<file path="config.mk">
export PLATFORM = ihp-sg13g2
export DESIGN_NAME = simple_mux_rr
export DESIGN_NICKNAME = d
export VERILOG_FILES = /design/src/rtl/simple_mux_rr.sv
export SDC_FILE = /design/constraint.sdc
export NUM_CORES = 1
export LEC_CHECK = 0
export ABC_AREA = 1
export BUFFER_PORTS_ARGS = -buffer_cell sg13g2_buf_2
export CAP_MARGIN = 20
export CORE_AREA = 18 18 91 94
export DETAILED_ROUTE_END_ITERATION = 16
export DIE_AREA = 0 0 109 112
export PLACE_DENSITY = 0.76
export SYNTH_ARGS = -nofsm -noshare
export SYNTH_HDL_FRONTEND = slang
export SYNTH_SLANG_ARGS = --single-unit
</file>
<file path="constraint.sdc">
create_clock -name clk -period 2.1 [get_ports clk]
set_input_delay 0.21 -clock clk [delete_from_list [all_inputs] [get_ports clk]]
set_output_delay 0.21 -clock clk [all_outputs]
set_load 0.01 [all_outputs]
</file>
<file path="src/rtl/simple_mux_rr.sv">
// N-channel valid/ready mux with fixed-select or round-robin grant and one registered output stage.
// Optional transfer counter (xfer_cnt, cnt_sat) is built when SIMPLE_MUX_RR_CNT_EN is defined.
module simple_mux_rr #(
    parameter int NUM_CH = 4,
    parameter int DATA_W = 8,
    parameter int SEL_W  = (NUM_CH > 2) ? $clog2(NUM_CH) : 1
) (
    input  logic                     clk,
    input  logic                     rst,
    input  logic                     mode,
    input  logic [SEL_W-1:0]         sel,
    input  logic [NUM_CH*DATA_W-1:0] in_data,
    input  logic [NUM_CH-1:0]        in_valid,
    output logic [NUM_CH-1:0]        in_ready,
    output logic [DATA_W-1:0]        out_data,
    output logic                     out_valid,
    output logic [SEL_W-1:0]         out_ch,
`ifdef SIMPLE_MUX_RR_CNT_EN
    output logic [15:0]              xfer_cnt,
    output logic                     cnt_sat,
`endif
    input  logic                     out_ready
);

    logic [DATA_W-1:0] out_data_q, out_data_d;
    logic              out_valid_q, out_valid_d;
    logic [SEL_W-1:0]  out_ch_q, out_ch_d;
    logic [SEL_W-1:0]  rr_ptr_q, rr_ptr_d;

    logic [NUM_CH-1:0] grant;
    logic [SEL_W-1:0]  gnt_idx;
    logic [SEL_W-1:0]  eff_sel;
    logic              gnt_any;
    logic              load;
    logic              xfer;

    always_comb begin
        grant   = '0;
        gnt_idx = '0;
        gnt_any = 1'b0;
        eff_sel = sel;
        if (!mode) begin
            // out-of-range selects fall to the last channel, like the old mux default branch
            if (int'(sel) >= NUM_CH) eff_sel = SEL_W'(NUM_CH - 1);
            if (in_valid[eff_sel]) begin
                gnt_any = 1'b1;
                gnt_idx = eff_sel;
            end
        end else begin
            for (int k = 1; k <= NUM_CH; k++) begin
                if (!gnt_any && in_valid[SEL_W'((int'(rr_ptr_q) + k) % NUM_CH)]) begin
                    gnt_any = 1'b1;
                    gnt_idx = SEL_W'((int'(rr_ptr_q) + k) % NUM_CH);
                end
            end
        end
        if (gnt_any) grant[gnt_idx] = 1'b1;
    end

    assign load     = !out_valid_q | out_ready;
    assign in_ready = (rst || !load) ? '0 : grant;
    assign xfer     = gnt_any & load & !rst;

    always_comb begin
        out_data_d  = out_data_q;
        out_valid_d = out_valid_q;
        out_ch_d    = out_ch_q;
        rr_ptr_d    = rr_ptr_q;
        if (xfer) begin
            out_data_d  = in_data[int'(gnt_idx)*DATA_W +: DATA_W];
            out_valid_d = 1'b1;
            out_ch_d    = gnt_idx;
            rr_ptr_d    = mode ? gnt_idx : rr_ptr_q;
        end else if (out_valid_q && out_ready) begin
            out_valid_d = 1'b0;
        end
    end

    always_ff @(posedge clk) begin
        if (rst) begin
            out_data_q  <= '0;
            out_valid_q <= 1'b0;
            out_ch_q    <= '0;
            rr_ptr_q    <= '0;
        end else begin
            out_data_q  <= out_data_d;
            out_valid_q <= out_valid_d;
            out_ch_q    <= out_ch_d;
            rr_ptr_q    <= rr_ptr_d;
        end
    end

    assign out_data  = out_data_q;
    assign out_valid = out_valid_q;
    assign out_ch    = out_ch_q;

`ifdef SIMPLE_MUX_RR_CNT_EN
    logic [15:0] cnt_q, cnt_d;

    always_comb begin
        cnt_d = cnt_q;
        if (out_valid_q && out_ready && cnt_q != 16'hFFFF) cnt_d = cnt_q + 16'd1;
    end

    always_ff @(posedge clk) begin
        if (rst) cnt_q <= '0;
        else     cnt_q <= cnt_d;
    end

    assign xfer_cnt = cnt_q;
    assign cnt_sat  = (cnt_q == 16'hFFFF);
`endif

endmodule
</file>
<file path="ihp-sg13g2_excerpts/config.mk">
# Some lines of ihp-sg13g2/config.mk
# The design's config.mk overrides what is set with ?=.
export DONT_USE_CELLS += \
sg13g2_lgcp_1 \
sg13g2_sighold \
sg13g2_slgcp_1 \
sg13g2_dfrbp_2
export CORE_MARGIN ?= 17.5
export PLACE_DENSITY ?= 0.65
export MIN_ROUTING_LAYER    ?= Metal2
export MAX_ROUTING_LAYER    ?= Metal5
</file>
<file path="ihp-sg13g2_excerpts/tech.lef">
# Some lines of ihp-sg13g2/lef/sg13g2_tech.lef
LAYER Metal1
  TYPE ROUTING ;
  DIRECTION HORIZONTAL ;
  PITCH 0.42 ;
  WIDTH 0.16 ;
END Metal1
LAYER Metal2
  TYPE ROUTING ;
  DIRECTION VERTICAL ;
  PITCH 0.48 ;
  WIDTH 0.20 ;
END Metal2
LAYER Metal3
  TYPE ROUTING ;
  DIRECTION HORIZONTAL ;
  PITCH 0.42 ;
  WIDTH 0.20 ;
END Metal3
LAYER Metal4
  TYPE ROUTING ;
  DIRECTION VERTICAL ;
  PITCH 0.48 ;
  WIDTH 0.20 ;
END Metal4
LAYER Metal5
  TYPE ROUTING ;
  DIRECTION HORIZONTAL ;
  PITCH 0.42 ;
  WIDTH 0.20 ;
END Metal5
# Some lines of ihp-sg13g2/lef/sg13g2_stdcell.lef
SITE CoreSite
  CLASS CORE ;
  SIZE 0.48 BY 3.78 ;
END CoreSite
</file>
<file path="ihp-sg13g2_excerpts/setRC.tcl">
# Some lines of ihp-sg13g2/setRC.tcl
# kohm/um and pF/um, for estimates until the routed wires are extracted.
set_layer_rc -layer Metal2 -resistance 2.53519E-03 -capacitance 1.69121E-04
set_layer_rc -layer Metal3 -resistance 1.54329E-03 -capacitance 1.82832E-04
set_layer_rc -layer Metal4 -resistance 6.31424E-04 -capacitance 1.66454E-04
set_layer_rc -layer Metal5 -resistance 6.84051E-04 -capacitance 8.57431E-05
set_wire_rc -signal -resistance 2.07259E-03 -capacitance 1.73072E-04
set_wire_rc -clock -resistance 2.48603E-03 -capacitance 1.44812E-04
</file>
<file path="ihp-sg13g2_excerpts/cells.lib">
/* Excerpt of the cell library that the flow read, with its values unchanged. Cells: for some kinds
   of gate, the type with the most total area after synthesis of the first run. Some cells of the
   worst setup path after layout of the first run are included. Delay tables are given for some arcs
   of that path, cut to the rows and columns near its slews and loads. Everything else is left out.
   */
/* ihp-sg13g2/lib/sg13g2_stdcell_typ_1p20V_25C.lib */
library (sg13g2_stdcell_typ_1p20V_25C) {
  delay_model : table_lookup;
  capacitive_load_unit (1,pf);
  leakage_power_unit : "1pW";
  time_unit : "1ns";
  voltage_unit : "1V";
  input_threshold_pct_fall : 50;
  input_threshold_pct_rise : 50;
  nom_temperature : 25;
  nom_voltage : 1.2;
  output_threshold_pct_fall : 50;
  output_threshold_pct_rise : 50;
  slew_lower_threshold_pct_fall : 20;
  slew_lower_threshold_pct_rise : 20;
  slew_upper_threshold_pct_fall : 80;
  slew_upper_threshold_pct_rise : 80;
  operating_conditions (sg13g2_stdcell_typ_1p20V_25C) {
    process : 1;
    temperature : 25;
    voltage : 1.2;
  }
  lu_table_template (TIMING_DELAY_7x7ds1) {
    variable_1 : input_net_transition;
    variable_2 : total_output_net_capacitance;
  }
  cell (sg13g2_a21oi_1) {
    area : 9.072;
    cell_leakage_power : 114.477;
    pin (Y) {
      direction : "output";
      function : "!((A1*A2)+B1)";
    }
    pin (A1) {
      direction : "input";
      capacitance : 0.00301392;
    }
    pin (A2) {
      direction : "input";
      capacitance : 0.00304949;
    }
    pin (B1) {
      direction : "input";
      capacitance : 0.00287829;
    }
  }
  cell (sg13g2_buf_1) {
    area : 7.2576;
    pin (X) {
      direction : "output";
      function : "A";
      timing () {
        related_pin : "A";
        timing_sense : positive_unate;
        timing_type : combinational;
        cell_fall (TIMING_DELAY_7x7ds1) {
          index_1 ("0.0186, 0.0966");
          index_2 ("0.001, 0.0234, 0.039");
          values ( \
            "0.0526983, 0.107891, 0.142774", \
            "0.0854813, 0.142136, 0.177085" \
          );
        }
      }
    }
    pin (A) {
      direction : "input";
      capacitance : 0.00226339;
    }
  }
  cell (sg13g2_dfrbpq_1) {
    area : 48.9888;
    cell_leakage_power : 510.516;
    pin (Q) {
      direction : "output";
      function : "IQ";
      timing () {
        related_pin : "CLK";
        timing_sense : non_unate;
        timing_type : rising_edge;
        cell_fall (TIMING_DELAY_7x7ds1) {
          index_1 ("0.0186, 0.0966");
          index_2 ("0.0234, 0.039");
          values ( \
            "0.209118, 0.243731", \
            "0.246853, 0.281603" \
          );
        }
      }
    }
    pin (CLK) {
      direction : "input";
      capacitance : 0.00276968;
    }
    pin (D) {
      direction : "input";
      capacitance : 0.00141962;
    }
    pin (RESET_B) {
      direction : "input";
      capacitance : 0.00508666;
    }
    ff (IQ,IQN) {
      clear : "RESET_B'";
      clocked_on : "CLK";
      next_state : "D";
    }
  }
  cell (sg13g2_inv_1) {
    area : 5.4432;
    pin (Y) {
      direction : "output";
      function : "!(A)";
      timing () {
        related_pin : "A";
        timing_sense : negative_unate;
        timing_type : combinational;
        cell_rise (TIMING_DELAY_7x7ds1) {
          index_1 ("0.0186, 0.0966");
          index_2 ("0.001, 0.0234");
          values ( \
            "0.0205647, 0.0848969", \
            "0.0398334, 0.127379" \
          );
        }
      }
    }
    pin (A) {
      direction : "input";
      capacitance : 0.00286745;
    }
  }
  cell (sg13g2_nand2_1) {
    area : 7.2576;
    cell_leakage_power : 81.2456;
    pin (Y) {
      direction : "output";
      function : "!(A*B)";
    }
    pin (A) {
      direction : "input";
      capacitance : 0.00288593;
    }
    pin (B) {
      direction : "input";
      capacitance : 0.00297812;
    }
  }
  cell (sg13g2_nand2_2) {
    area : 10.8864;
    pin (Y) {
      direction : "output";
      function : "!(A*B)";
      timing () {
        related_pin : "A";
        timing_sense : negative_unate;
        timing_type : combinational;
        cell_rise (TIMING_DELAY_7x7ds1) {
          index_1 ("0.0186, 0.0966");
          index_2 ("0.001, 0.0468");
          values ( \
            "0.0204448, 0.0866931", \
            "0.0389719, 0.129352" \
          );
        }
      }
    }
    pin (A) {
      direction : "input";
      capacitance : 0.00559162;
    }
    pin (B) {
      direction : "input";
      capacitance : 0.00571313;
    }
  }
  cell (sg13g2_nor2b_2) {
    area : 12.7008;
    cell_leakage_power : 219.031;
    pin (Y) {
      direction : "output";
      function : "!(A+!B_N)";
    }
    pin (A) {
      direction : "input";
      capacitance : 0.00567165;
    }
    pin (B_N) {
      direction : "input";
      capacitance : 0.00268047;
    }
  }
  cell (sg13g2_nor3_1) {
    area : 9.072;
    pin (Y) {
      direction : "output";
      function : "!(A+B+C)";
      timing () {
        related_pin : "A";
        timing_sense : negative_unate;
        timing_type : combinational;
        cell_rise (TIMING_DELAY_7x7ds1) {
          index_1 ("0.0186, 0.0966, 0.174");
          index_2 ("0.001, 0.0234, 0.039");
          values ( \
            "0.0767666, 0.275602, 0.412142", \
            "0.10234, 0.302984, 0.439952", \
            "0.117871, 0.324683, 0.461865" \
          );
        }
      }
    }
    pin (A) {
      direction : "input";
      capacitance : 0.00301098;
    }
    pin (B) {
      direction : "input";
      capacitance : 0.00302226;
    }
    pin (C) {
      direction : "input";
      capacitance : 0.00289876;
    }
  }
}
</file>
* Yosys cells after proc, flatten, opt, wreduce, memory -nomap -nowiden
Index checks and enable logic that the tools add are counted.
Word-level totals: register bits 13, bits in latches 0, RAM bits 0, ROM bits 0, input port bits 42, output and inout bits 15, logic and storage cells 68, memories kept 0
Operators by class: add/subtract/negate cells 4, multiply operators 0, div/mod/pow operators 0, order comparisons 7, equal/unequal tests 0, shifts and indexed selects 1, muxes and demuxes 35, bitwise operators 3, reductions and logical operators 14
Operators by type and width (count):
- variable part select 32 x 6 -> 8 bit | 1
- two-way mux 1 bit | 21
- < comparator 2 x 4 -> 1 bit, second input constant | 4
- two-way mux 2 bit | 6
- binary-select mux 1 bit (select 2 bit) | 5
- two-way mux 4 bit | 2
- zero test 1 bit | 6
- < comparator 2 x 3 -> 1 bit, second input constant | 2
- logical AND 1 bit | 5
- adder 2 x 1 -> 2 bit, second input constant | 2
- adder 2 bit, second input constant | 2
- AND 1 bit | 2
- demux 1 bit (select 2 bit) | 1
- >= comparator 2 x 1 -> 1 bit, second input constant | 1
- AND reduction 2 bit | 1
- nonzero test 2 bit | 1
- logical OR 1 bit | 1
- OR 1 bit | 1

* Depth between registers and ports, before layout
Gate-level depths: netlist of the first run.
word-level depth 24, depth in mapped cells 16, mapped depth without buffers 15

* Worst setup path before layout of the first run
No wires, ideal clock.
path type register to output, from register rr_ptr_q[0], to output in_ready[0], arrival 1.093 ns, data required time 1.890 ns, setup slack 0.797 ns, cell stages (with the launch flop) 12, buffers on the path 3, cells stage by stage dfrbpq_1 -> buf_16 -> xor2_1 -> nor2_2 -> nor2_2 -> nand2_2 -> nand3_1 -> nand2_1 -> nand2_2 -> buf_8 -> buf_16 -> nor3_1
On the way: word-level cells in the longest chain between the ends 24, elaborated cells between the ends (all ways) 42, classes of those cells add/sub (4); order compare (2); mux (29); reduce/logical (7)
RTL lines:
- start, declared | RTL line 28 | logic [SEL_W-1:0] rr_ptr_q, rr_ptr_d;
- start signal, assigned | RTL line 89 | rr_ptr_q <= rr_ptr_d;
- adder 2 x 1 -> 2 bit | RTL line 51, 53
- binary-select mux 1 bit (select 2 bit) | RTL line 51 | if (!gnt_any && in_valid[SEL_W'((int'(rr_ptr_q) + k) % NUM_CH)]) begin
- two-way mux 1 bit (not written as such) (2 in series) | RTL line 51
- two-way mux 1 bit | RTL line 51
- two-way mux 1 bit | RTL line 42 | if (!mode) begin
- zero test 1 bit | RTL line 51
- logical AND 1 bit | RTL line 51
- two-way mux 1 bit | RTL line 51
- [7 not listed]
- two-way mux 2 bit | RTL line 51
- two-way mux 2 bit | RTL line 42
- < comparator 2 x 3 -> 1 bit (not written as such) or >= comparator 2 x 1 -> 1 bit (tied branches) | RTL line 57 | if (gnt_any) grant[gnt_idx] = 1'b1;
- logical AND 1 bit (not written as such) | RTL line 57
- two-way mux 1 bit (not written as such) | RTL line 57
- demux 1 bit (select 2 bit) | RTL line 57
- two-way mux 4 bit (*) | RTL line 57
- two-way mux 4 bit (*) | RTL line 61 | assign in_ready = (rst || !load) ? '0 : grant;
- end, declared | RTL line 14 | output logic [NUM_CH-1:0] in_ready,
Every way passes the cells marked *; elsewhere a longest branch is shown, timed or not. The select of a mux whose other input is x is not followed.

* Worst setup path in the final report of the first run
from register rr_ptr_q[0], to output in_ready[2]
The elaborated chain is that of the path after synthesis.

* Cells and area after synthesis of the first run, for the excerpt's cell types
Cells by type:
- dfrbpq_1 | count 13, area of all instances 636.9 µm²
- nand2_1 | count 42, area of all instances 304.8 µm²
- nand2_2 | count 23, area of all instances 250.4 µm²
- nor2b_2 | count 11, area of all instances 139.7 µm²
- a21oi_1 | count 12, area of all instances 108.9 µm²
- inv_1 | count 18, area of all instances 98.0 µm²
- nor3_1 | count 4, area of all instances 36.3 µm²
- other types (18) | count 77, area of all instances 927.2 µm²
- all cells | count 200, area of all instances 2502.1 µm²

* Cell delays on the worst setup path of the routed design of the first run
Extracted parasitics: loads include the wires, and delays are computed at the effective capacitance, not at the whole load.
Start of the path: path type register to output, launch clock arrival 0.1782 ns
Arc by arc:
- dfrbpq_1 | timing arc CLK to Q, edge in and out rise to fall, wire delay to the input 0.0000 ns, input transition 0.0535 ns, output load 0.0276 pF, arc delay 0.2353 ns, arrival at the output 0.4134 ns
- buf_1 | timing arc A to X, edge in and out fall to fall, wire delay to the input 0.0001 ns, input transition 0.0902 ns, output load 0.0369 pF, arc delay 0.1692 ns, arrival at the output 0.5827 ns
- nand2_1 | timing arc A to Y, edge in and out fall to rise, wire delay to the input 0.0006 ns, input transition 0.1197 ns, output load 0.0083 pF, arc delay 0.0769 ns, arrival at the output 0.6602 ns
- nand2_2 | timing arc B to Y, edge in and out rise to fall, wire delay to the input 0.0001 ns, input transition 0.0599 ns, output load 0.0150 pF, arc delay 0.0786 ns, arrival at the output 0.7388 ns
- nand2_2 | timing arc A to Y, edge in and out fall to rise, wire delay to the input 0.0002 ns, input transition 0.0576 ns, output load 0.0196 pF, arc delay 0.0612 ns, arrival at the output 0.8003 ns
- nand2_2 | timing arc A to Y, edge in and out rise to fall, wire delay to the input 0.0003 ns, input transition 0.0559 ns, output load 0.0097 pF, arc delay 0.0587 ns, arrival at the output 0.8593 ns
- inv_1 | timing arc A to Y, edge in and out fall to rise, wire delay to the input 0.0000 ns, input transition 0.0456 ns, output load 0.0085 pF, arc delay 0.0514 ns, arrival at the output 0.9107 ns
- nand3_1 | timing arc A to Y, edge in and out rise to fall, wire delay to the input 0.0001 ns, input transition 0.0457 ns, output load 0.0072 pF, arc delay 0.0914 ns, arrival at the output 1.0022 ns
- nand3_1 | timing arc A to Y, edge in and out fall to rise, wire delay to the input 0.0001 ns, input transition 0.0836 ns, output load 0.0082 pF, arc delay 0.0711 ns, arrival at the output 1.0734 ns
- nand2_2 | timing arc A to Y, edge in and out rise to fall, wire delay to the input 0.0001 ns, input transition 0.0712 ns, output load 0.0166 pF, arc delay 0.0809 ns, arrival at the output 1.1544 ns
- buf_1 | timing arc A to X, edge in and out fall to fall, wire delay to the input 0.0001 ns, input transition 0.0668 ns, output load 0.0285 pF, arc delay 0.1403 ns, arrival at the output 1.2948 ns
- nor3_1 | timing arc A to Y, edge in and out fall to rise, wire delay to the input 0.0001 ns, input transition 0.0944 ns, output load 0.0068 pF, arc delay 0.1531 ns, arrival at the output 1.4480 ns
- buf_2 | timing arc A to X, edge in and out rise to rise, wire delay to the input 0.0001 ns, input transition 0.1286 ns, output load 0.0130 pF, arc delay 0.1223 ns, arrival at the output 1.5704 ns
End of the path: arrival 1.5707 ns, data required time 1.8900 ns, setup slack 0.3193 ns

==> metrics.txt, run 1 <==
path category of the worst min-delay check=in2reg; die width=109 µm; routability cong.=0.542; area grow syn2layout=19.5%; final hold vios=0; Pwr per Cell Area=251 nW/µm²; synth cell count leaders=nand2_1 (42), nand3_1 (28), nand2_2 (23), inv_1 (18), dfrbpq_1 (13); FF/Latch Area=637 µm²; kind of critical path=reg2out; fillers=328; Register-to-Register Setup Slack=340 ps; Yosys top cell by area=dfrbpq_1; # setup viols final=0; FMAX=562 MHz; share of layout cells above drive strength 1=40.7%; tap cells=0; max cap viols=0; Vias/cell=5.08; Slew Limit Fails=0; clock buffer depth=2; CTS resizes=0; Leakage=150 nW; row count=19; 1st-pass router iterations=4; Sw Ratio=29.3%; ANT cells=0; Comb pwr share=35.4%; outcome=finished clean; register bit count reported by yosys=13; NetSw=0.219 mW; final WL=5.47 mm; top-count cell post-synth=nand2_1; DR iter-0 viols=37; WP data arrival=1570 ps; setup TNS=0 ps; Syn. warnings=1; multi-input logic area=1520 µm²; final worst-path cycle share=84.8%; gr usage total=6.42%; first-pass GRT wire length=9.04 mm; largest cells by area after synthesis=dfrbpq_1 (25%), nand2_1 (12%), nand3_1 (10%); initial antenna violation count=0; syn avg cell area=12.5 µm²; # DRC=0; top_reg_cell synth=dfrbpq_1; Tightest Pin Transition=186 ps; input/output buffers=56; CTS tree=done; # H-tree levels=1; die height=112 µm; Cells after Synth=200; Clock Latency Late Sink=180 ps; startpoint types=register; CP required=1890 ps; R2R Path End=out_data[4]; Critical Path Start=rr_ptr_q[0]; Peak VDD IR=0.00267 V; FF-to-FF Start=rr_ptr_q[0]; clk root buf=buf_4; synthesized cell area=2500 µm²; hold depth=3; CTS clk-pin slew, worst paths=50 ps; sequential group share of total power=49.9%; clk_skew=7.24 ps; Int Power=0.530 mW; max-fanout violation count=0; Crit. End Element=primary output; core area=5210 µm²; Die ar.=12,200 µm²; clock power share=14.7%; layout net count=316; hold_buf cts=0; relative slew slack=92.6%; Initial Util=48.1%; RSZ-0062 raised after global routing=false; final worst slack=319 ps; io pins=57; Post CTS Setup Buffer Count=0; routed vias=1,387; vias in the first global route=1,540; clock period minus worst slack=1780 ps; pre-CTS setup slack=372 ps; R2R cell count=16; ANT nets after route=0; number of clock sinks seen by CTS=13; CP endpoint=in_ready[2]; routed len/inst=20.0 µm; pin count of the biggest net entering global routing=9; Synth cell types=25; Synth top area share=25.5%; CTS Buf Count=3; DP Wirelength=4.74 mm; grt total ovfl=0; critical path peak fanout=7; sequential area share after synthesis=25.5%
## flip-flops by register name (all words and copies together) (netlist names)
signal / cells
out_data: 8
out_valid: 1
out_ch: 2
rr_ptr_q: 2
## worst max-delay path, stage by stage (launching register included)
cell and delay [ps]:
dfrbpq_1 240, buf_1 170, nand2_1 80, nand2_2 80
nand2_2 60, nand2_2 60, inv_1 50, nand3_1 90
nand3_1 70, nand2_2 80, buf_1 140, nor3_1 150
buf_2 120
## power by group through the flow
stage	Sequential, mW	Clock [mW]	Combinational [mW]
3_3_place_gp	0.379	0	0.261
2_1_floorplan	0.382	0	0.216
4_1_cts	0.374	0.113	0.266
3_5_place_dp	0.379	0	0.264
5_1_grt	0.376	0.120	0.297
6_report	0.374	0.110	0.265
## metrics by stage
step	cells	hold slack, ps	power [mW]	instance area [µm²]	utilization [%]
floorplan	212	297	0.598	2590	-
global placement	269	282	0.640	2940	56.5
CTS	273	271	0.753	2990	57.4
detailed placement	269	286	0.643	2940	56.5
global route	273	278	0.793	2990	57.4
finish	273	271	0.749	2990	57.4
## cell usage in the layout (no fill, tap or decap), types with 10 or more instances in the layout
cell / instances
tiehi: 13
nand2_2: 23
buf_2: 56
nand2_1: 42
dfrbpq_1: 13
nand3_1: 28
buf_1: 10
inv_1: 19
nor2b_2: 11
a21oi_1: 12
## final cells by class
cell class,instances,area share (%)
clock buffer,3,1.46
clock inverter,1,0.182
multi-input combinational,158,51.0
tie,13,3.16
inverter,19,3.52
timing repair buffer,66,19.4
sequential,13,21.3
## worst min path at each step
stage	start	end	slack, ps
after CTS	out_ready	out_valid	270
after floorplan	out_ch[1]	out_ch[1]	300
final	out_ready	out_valid	270
after global routing	out_ready	out_valid	280
after global placement	out_ch[0]	out_ch[0]	280
after detailed placement	out_ch[1]	out_ch[1]	290
## cells by family after synthesis
kind of cell           synth area share (%)
AO/OA/AOI/OAI                          7.76
XOR/XNOR                               1.16
buffers and inverters                  13.3
flip-flops                             25.5
other                                 0.290
AND/OR/NAND/NOR                        52.0
## routing by layer
metal   global-route usage, %  routed length, µm  up-vias
Metal3                   9.86               2350       16
Metal4                      0                 55        0
Metal2                   16.9               3060      587
Metal1                      -                  -      784
Metal5                      0                  0        -
Power figures use the tool's default switching activity.
==> inputs of run 2 (changes only) <==
--- a/config.mk
+++ b/config.mk
@@ -8,10 +8,10 @@
 export ABC_AREA = 1
 export BUFFER_PORTS_ARGS = -buffer_cell sg13g2_buf_2
 export CAP_MARGIN = 20
-export CORE_AREA = 18 18 91 94
+export CORE_AREA = 18 18 92 95
 export DETAILED_ROUTE_END_ITERATION = 16
-export DIE_AREA = 0 0 109 112
-export PLACE_DENSITY = 0.76
+export DIE_AREA = 0 0 110 113
+export PLACE_DENSITY = 0.77
 export SYNTH_ARGS = -nofsm -noshare
 export SYNTH_HDL_FRONTEND = slang
 export SYNTH_SLANG_ARGS = --single-unit
==> constraint.sdc (replaced) <==
create_clock -name clk -period 1.6 [get_ports clk]
set_input_delay 0.16 -clock clk [delete_from_list [all_inputs] [get_ports clk]]
set_output_delay 0.16 -clock clk [all_outputs]
set_load 0.01 [all_outputs]
==> run 2 against run 1 <==
- register-to-register slack lost 220 ps
- worst hold slack lost 67 ps
- non-clock buffer count grew 10
==> metrics.txt, run 2 (synthesized netlist as in run 1, its figures left out) <==
path category of the worst min-delay check=in2reg; CTS Buf Count=3 (unchanged); core area=5550 µm² (+6.7%); Register-to-Register Setup Slack=120 ps (-220 ps); commonest non-fill, non-tap cells in the layout=buf_2 (58), nand2_1 (42), nand3_1 (28); critical path peak fanout=8 (+1); clk_skew=3.47 ps (-3.77 ps); routed vias=1,456 (+5.0%); FF-to-FF Start=rr_ptr_q[0]; die height=113 µm (+0.89%); routability cong.=0.537 (-1.1%); relative slew slack=92.1% (-0.44 points); final WL=5.64 mm (+3.2%); CTS tree=done; top cell family by delay on the critical path=simple AND/OR/NAND/NOR gates; Critical Path Max Stage Delay=220 ps (-20 ps); routed len/inst=19.9 µm (-0.46%); clock period minus worst slack=1540 ps; R2R cell count=12 (-4); area grow syn2layout=25.2%; tap cells=0 (unchanged); vias in the first global route=1,413 (-8.2%); initial antenna violation count=0 (unchanged); max cap viols=0 (unchanged); WP data arrival=1380 ps (-190 ps); startpoint types=register; FMAX=647 MHz; Slew Limit Fails=0 (unchanged); most common cell after layout, fill and taps aside=buf_2; slowest CP cell=dfrbpq_2; kind of critical path=reg2out; row count=20 (+1); HP Start=rst; # setup viols final=0 (unchanged); number of clock sinks seen by CTS=13 (unchanged); # H-tree levels=1 (unchanged); io pins=57 (unchanged); die width=110 µm (+0.92%); R2R Path End=out_data[6]; Peak VDD IR=0.00903 V (+240%); max-fanout violation count=0 (unchanged); setup TNS=0 ps (unchanged); Clock Latency Late Sink=180 ps (about the same); RSZ-0062 raised after global routing=true; DP Wirelength=4.59 mm (-3.1%); crit-path cells=buf_8 > nand2_1 > nand2_2 > nand2_2 > nand2_2 > inv_1 > nand2_1 > nand3_1 > nand2_1 > nand2_2 > buf_2 > nor3_2 > buf_2; hold depth=3 (unchanged); gr usage total=6.15% (-0.26 points); Vias/cell=5.14 (+1.3%); Pwr per Cell Area=327 nW/µm² (+31%); first-pass GRT wire length=8.37 mm (-7.4%); fillers=343 (+4.6%); 1st-pass router iterations=4 (unchanged); Leakage=165 nW (+9.8%); layout net count=326 (+3.2%); Initial Util=45.1% (-3.0 points); final worst-path cycle share=96.5%; ANT cells=0 (unchanged); input/output buffers=56 (unchanged); ANT nets after route=0 (unchanged); crit path buf inv count=4 (unchanged); pin count of the biggest net entering global routing=9 (unchanged); Tightest Pin Transition=197 ps (+10.9 ps); outcome=finished clean; final hold vios=0 (unchanged); hold_buf cts=0 (unchanged); Die ar.=12,400 µm² (+1.8%); Post-Place Cells=269 (unchanged); Crit. End Element=primary output; WHS Endpoint=out_data[0]; Most Frequent Cell on Critical Path=nand2_2; max FFs per register=8 (unchanged); clk root buf=buf_4; CP required=1440 ps (-450 ps); share of layout cells above drive strength 1=42.8% (+2.1 points); Final Instance Count excl. Fillers=283 (+3.7%); # DRC=0 (unchanged); grt total ovfl=0 (unchanged); CTS clk-pin slew, worst paths=50 ps (about the same); Worst Hold Slack=204 ps (-66.7 ps); DR iter-0 viols=105 (+180%); clock buffer depth=2 (unchanged)
==> run 2: worst reg2reg max path, stage delays in order (launching register included) <==
cell and delay (ps):
dfrbpq_2 220, buf_8 90, xor2_1 130, buf_1 100, nor2_1 50, nand3_1 110
nor2b_1 100, nor2b_2 140, buf_4 170, nand3_1 100, nand2_2 60, nor3_2 40
nor2b_2 50
==> run 2: final cells by class <==
class | count | area, µm² | share of cell area (%)
tie cells | 13 | 94.3 | 3.01
flip-flops and latches | 13 | 640 | 20.5
repair buffers | 76 | 704 | 22.5
multi-input cells | 158 | 1540 | 49.1
clock inverters | 1 | 5.44 | 0.174
clock buffers | 3 | 43.5 | 1.39
inverters | 19 | 105 | 3.36
==> run 2: worst max-delay path by stage <==
stage          slack, ps          end         from  depth (start not counted)
2_1_floorplan        310  out_data[1]  rr_ptr_q[0]                         14
3_3_place_gp         170  out_data[6]  rr_ptr_q[0]                         14
3_5_place_dp         140  out_data[0]  rr_ptr_q[0]                         14
4_1_cts               10  in_ready[0]  rr_ptr_q[0]                         13
5_1_grt              -60  in_ready[2]  rr_ptr_q[0]                         13
6_report              60  in_ready[2]  rr_ptr_q[0]                         13
==> run 2: through the flow <==
step | power (mW) | utilization [%] | setup WS [ps] | instance area [µm²]
floorplan | 0.785 | - | 314 | 2590
global placement | 0.855 | 53.7 | 169 | 2980
detailed placement | 0.859 | 53.7 | 142 | 2980
CTS | 1.01 | 54.6 | 13.7 | 3030
global route | 1.08 | 56.4 | -62.0 | 3130
finish | 1.03 | 56.4 | 55.4 | 3130
==> run 2: where the power goes <==
part / switching [mW] / total, mW / internal [mW]
clock network: 0.0722 / 0.143 / 0.0711
registers: 0.0126 / 0.492 / 0.480
logic: 0.217 / 0.390 / 0.173
total: 0.302 / 1.03 / 0.724
==> run 2: layer usage <==
metal	vias up	routed length, µm	GRT usage [%]
Metal1	804	-	-
Metal4	0	216	0
Metal2	615	3260	17.3
Metal5	-	0	0
Metal3	37	2170	8.63
==> run 2: repair_timing <==
action	in CTS	in global routing
gates resized for setup	1	6
setup endpoints to repair	3	4
setup buffers	0	10
pin swaps	0	2
==> inputs of run 3 (changes only) <==
==> config.mk (replaced) <==
export PLATFORM = ihp-sg13g2
export DESIGN_NAME = simple_mux_rr
export DESIGN_NICKNAME = d
export VERILOG_FILES = /design/src/rtl/simple_mux_rr.sv
export SDC_FILE = /design/constraint.sdc
export NUM_CORES = 1
export LEC_CHECK = 0
export BUFFER_PORTS_ARGS = -buffer_cell sg13g2_buf_2
export CAP_MARGIN = 20
export CORE_AREA = 18 18 86 89
export DETAILED_ROUTE_END_ITERATION = 16
export DIE_AREA = 0 0 104 107
export PLACE_DENSITY = 0.76
export SYNTH_ARGS = -nofsm -noshare
export SYNTH_HDL_FRONTEND = slang
export SYNTH_SLANG_ARGS = --single-unit
==> run 3 against run 2 <==
- wire length down 17%
- combinational power down 45%
- non-clock buffer count down 5
- clock skew up 2.8 ps
- utilization down 1.3 points
- clock-buffer cell count unchanged
- register-to-register slack better by 70 ps
- worst hold slack worse by 87 ps
- sequential power up 1%
- critical path type unchanged
==> metrics.txt, run 3 <==
Initial Util=42.7% (-2.4 points); outcome=finished clean; # DRC=0 (unchanged); # H-tree levels=1 (unchanged); Tot Pwr=0.827 mW (-19%); Vias/cell=5.22 (+1.6%); Cells after Synth=140 (-30%); vias in the first global route=1,238 (-12%); path category of the worst min-delay check=in2reg; Crit. End Element=primary output; Synth top area share=32.4% (+6.9 points); ANT cells=0 (unchanged); Most Frequent Cell on Critical Path=buf_2; synthesized cell area=1970 µm² (-21%); syn avg cell area=14.0 µm² (+12%); synth cell count leaders=nand3_1 (17), o21ai_1 (14), dfrbpq_1 (13), nand2_1 (13), inv_1 (12); CTS Buf Count=3 (unchanged); gr usage total=6.06% (-0.090 points); Yosys top cell by area=dfrbpq_1; routability cong.=0.553 (+3.0%); ANT nets after route=0 (unchanged); routed len/inst=21.4 µm (+7.6%); Peak VDD IR=0.00291 V (-68%); fillers=298 (-13%); final hold vios=0 (unchanged); final WL=4.68 mm (-17%); row count=18 (-10%); setup TNS=0 ps (unchanged); initial antenna violation count=0 (unchanged); relative slew slack=92.0% (-0.13 points); top_reg_cell synth=dfrbpq_1; # setup viols final=0 (unchanged); final worst-path cycle share=90.9% (-5.6 points); Die ar.=11,100 µm² (-10%); CTS tree=done; max-fanout violation count=0 (unchanged); Pwr per Cell Area=326 nW/µm² (-0.50%); clk root buf=buf_2; clock period minus worst slack=1450 ps (-90.2 ps); commonest non-fill, non-tap cells in the layout=buf_2 (60), nand3_1 (17), o21ai_1 (14); WP data arrival=1290 ps (-90 ps); first-pass GRT wire length=7.47 mm (-11%); max cap viols=0 (unchanged); Synth cell types=26 (+4.0%); R2R cell count=8 (-4); RSZ-0062 raised after global routing=false; core area=4600 µm² (-17%); share of layout cells above drive strength 1=30.7% (-12 points); CP required=1440 ps (about the same); Register-to-Register Setup Slack=190 ps (+70 ps); startpoint types=register; Leakage=138 nW (-17%); Clock Latency Late Sink=180 ps (about the same); io pins=57 (unchanged); die width=104 µm (-5.5%); area grow syn2layout=29.0%; register bit count reported by yosys=13 (unchanged); input/output buffers=56 (unchanged); clock buffer depth=2 (unchanged); DR iter-0 viols=28 (-73%); clk_skew=6.24 ps (+2.76 ps); tap cells=0 (unchanged); DP Wirelength=3.97 mm (-14%); Critical Path Max Stage Delay=240 ps (+20 ps); largest cells by area after synthesis=dfrbpq_1 (32%), nand3_1 (7.8%), o21ai_1 (6.5%); Slew Limit Fails=0 (unchanged); number of clock sinks seen by CTS=13 (unchanged); hold depth=2 (-1); pin count of the biggest net entering global routing=9 (unchanged); Tightest Pin Transition=200 ps (+3.32 ps); most common cell after layout, fill and taps aside=buf_2; crit-path cells=nand2_1 > a21o_1 > o21ai_1 > nor2b_1 > buf_2 > and2_1 > buf_2; layout net count=261 (-20%); hold_buf cts=0 (unchanged); max FFs per register=8 (unchanged); sequential area share after synthesis=32.4% (+6.9 points); 1st-pass router iterations=4 (unchanged); routed vias=1,139 (-22%); grt total ovfl=0 (unchanged); kind of critical path=reg2out; critical path peak fanout=8 (unchanged); CTS clk-pin slew, worst paths=90 ps (+40 ps); slowest CP cell=dfrbpq_1; top-count cell post-synth=nand3_1; die height=107 µm (-5.3%); Syn. warnings=1 (unchanged); FMAX=688 MHz (+6.2%)
-- run 3: cell types whose count changed in the layout (fill, tap and decap cells not counted), sizes merged, moves of 7 or more --
| cell | before | now |
|---|---|---|
| nand2 | 65 | 13 |
| nor2 | 15 | 3 |
| nand3 | 28 | 17 |
| nor2b | 13 | 4 |
| nor3 | 12 | 3 |
| o21ai | 5 | 14 |
| and3 | 0 | 8 |
| inv | 20 | 13 |
| nand4 | 1 | 8 |
-- run 3: logic make-up (layout without fill, tap and decap cells) --
kind of cell           count (synthesis)  after routing  share of synthesized area (%)
buffers and inverters                 21             87                           12.9
other                                  1             13                          0.369
DFF                                   13             13                           32.4
and+or+nand+nor                       66             66                           31.3
AOI/OAI and AO/OA                     35             35                           18.2
muxes                                  4              4                           4.89
-- run 3: report_power, final --
| part | switching, mW | internal [mW] |
|---|---|---|
| Clock | 0.0747 | 0.0399 |
| Sequential | 0.0126 | 0.484 |
| Combinational | 0.109 | 0.106 |
-- run 3: worst paths after layout --
| path | to | start |
|---|---|---|
| worst max-delay path | in_ready[3] | rr_ptr_q[1] |
| worst min-delay path | out_valid | rst |
| worst max register to register | out_data[7] | rr_ptr_q[1] |
| worst min register to register | out_ch[0] | out_ch[0] |
-- run 3: timing repair --
item / 4_1_cts / 5_1_grt
setup buffers: 0 / 2
gates resized for setup: 0 / 1
setup endpoints to repair: 0 / 2
endpoints found under the hold margin: 0 / 0
-- run 3: final cells by class --
type / instances / area [µm²] / area share, %
clock buffer: 3 / 27.2 / 1.07
clock inverter: 1 / 5.44 / 0.215
inverter: 12 / 65.3 / 2.58
multi-input combinational: 105 / 1070 / 42.3
sequential: 13 / 637 / 25.1
tie: 13 / 94.3 / 3.72
timing repair buffer: 71 / 635 / 25.0
-- run 3: through the flow --
stage	utilization, %	hold slack [ps]	cells	setup WS (ps)	area [µm²]
2_1_floorplan	-	213	152	466	2050
3_3_place_gp	54.0	272	212	182	2490
3_5_place_dp	54.0	292	212	138	2490
4_1_cts	54.7	111	216	117	2520
5_1_grt	55.1	111	218	7.69	2540
6_report	55.1	117	218	146	2540
-- run 3: layer usage --
layer / GRT usage [%] / up-vias / wire, µm
Metal1: - / 645 / -
Metal2: 15.1 / 481 / 2500
Metal3: 9.87 / 13 / 2110
Metal4: 0 / 0 / 58
Metal5: 0 / - / 0
-- run 3: critical path, delay by kind of cell, from the launching register on --
kind	cells	cell delay, ps
and+or+nand+nor	3	350
AOI/OAI and AO/OA	2	280
DFF	1	240
buffers and inverters	2	220
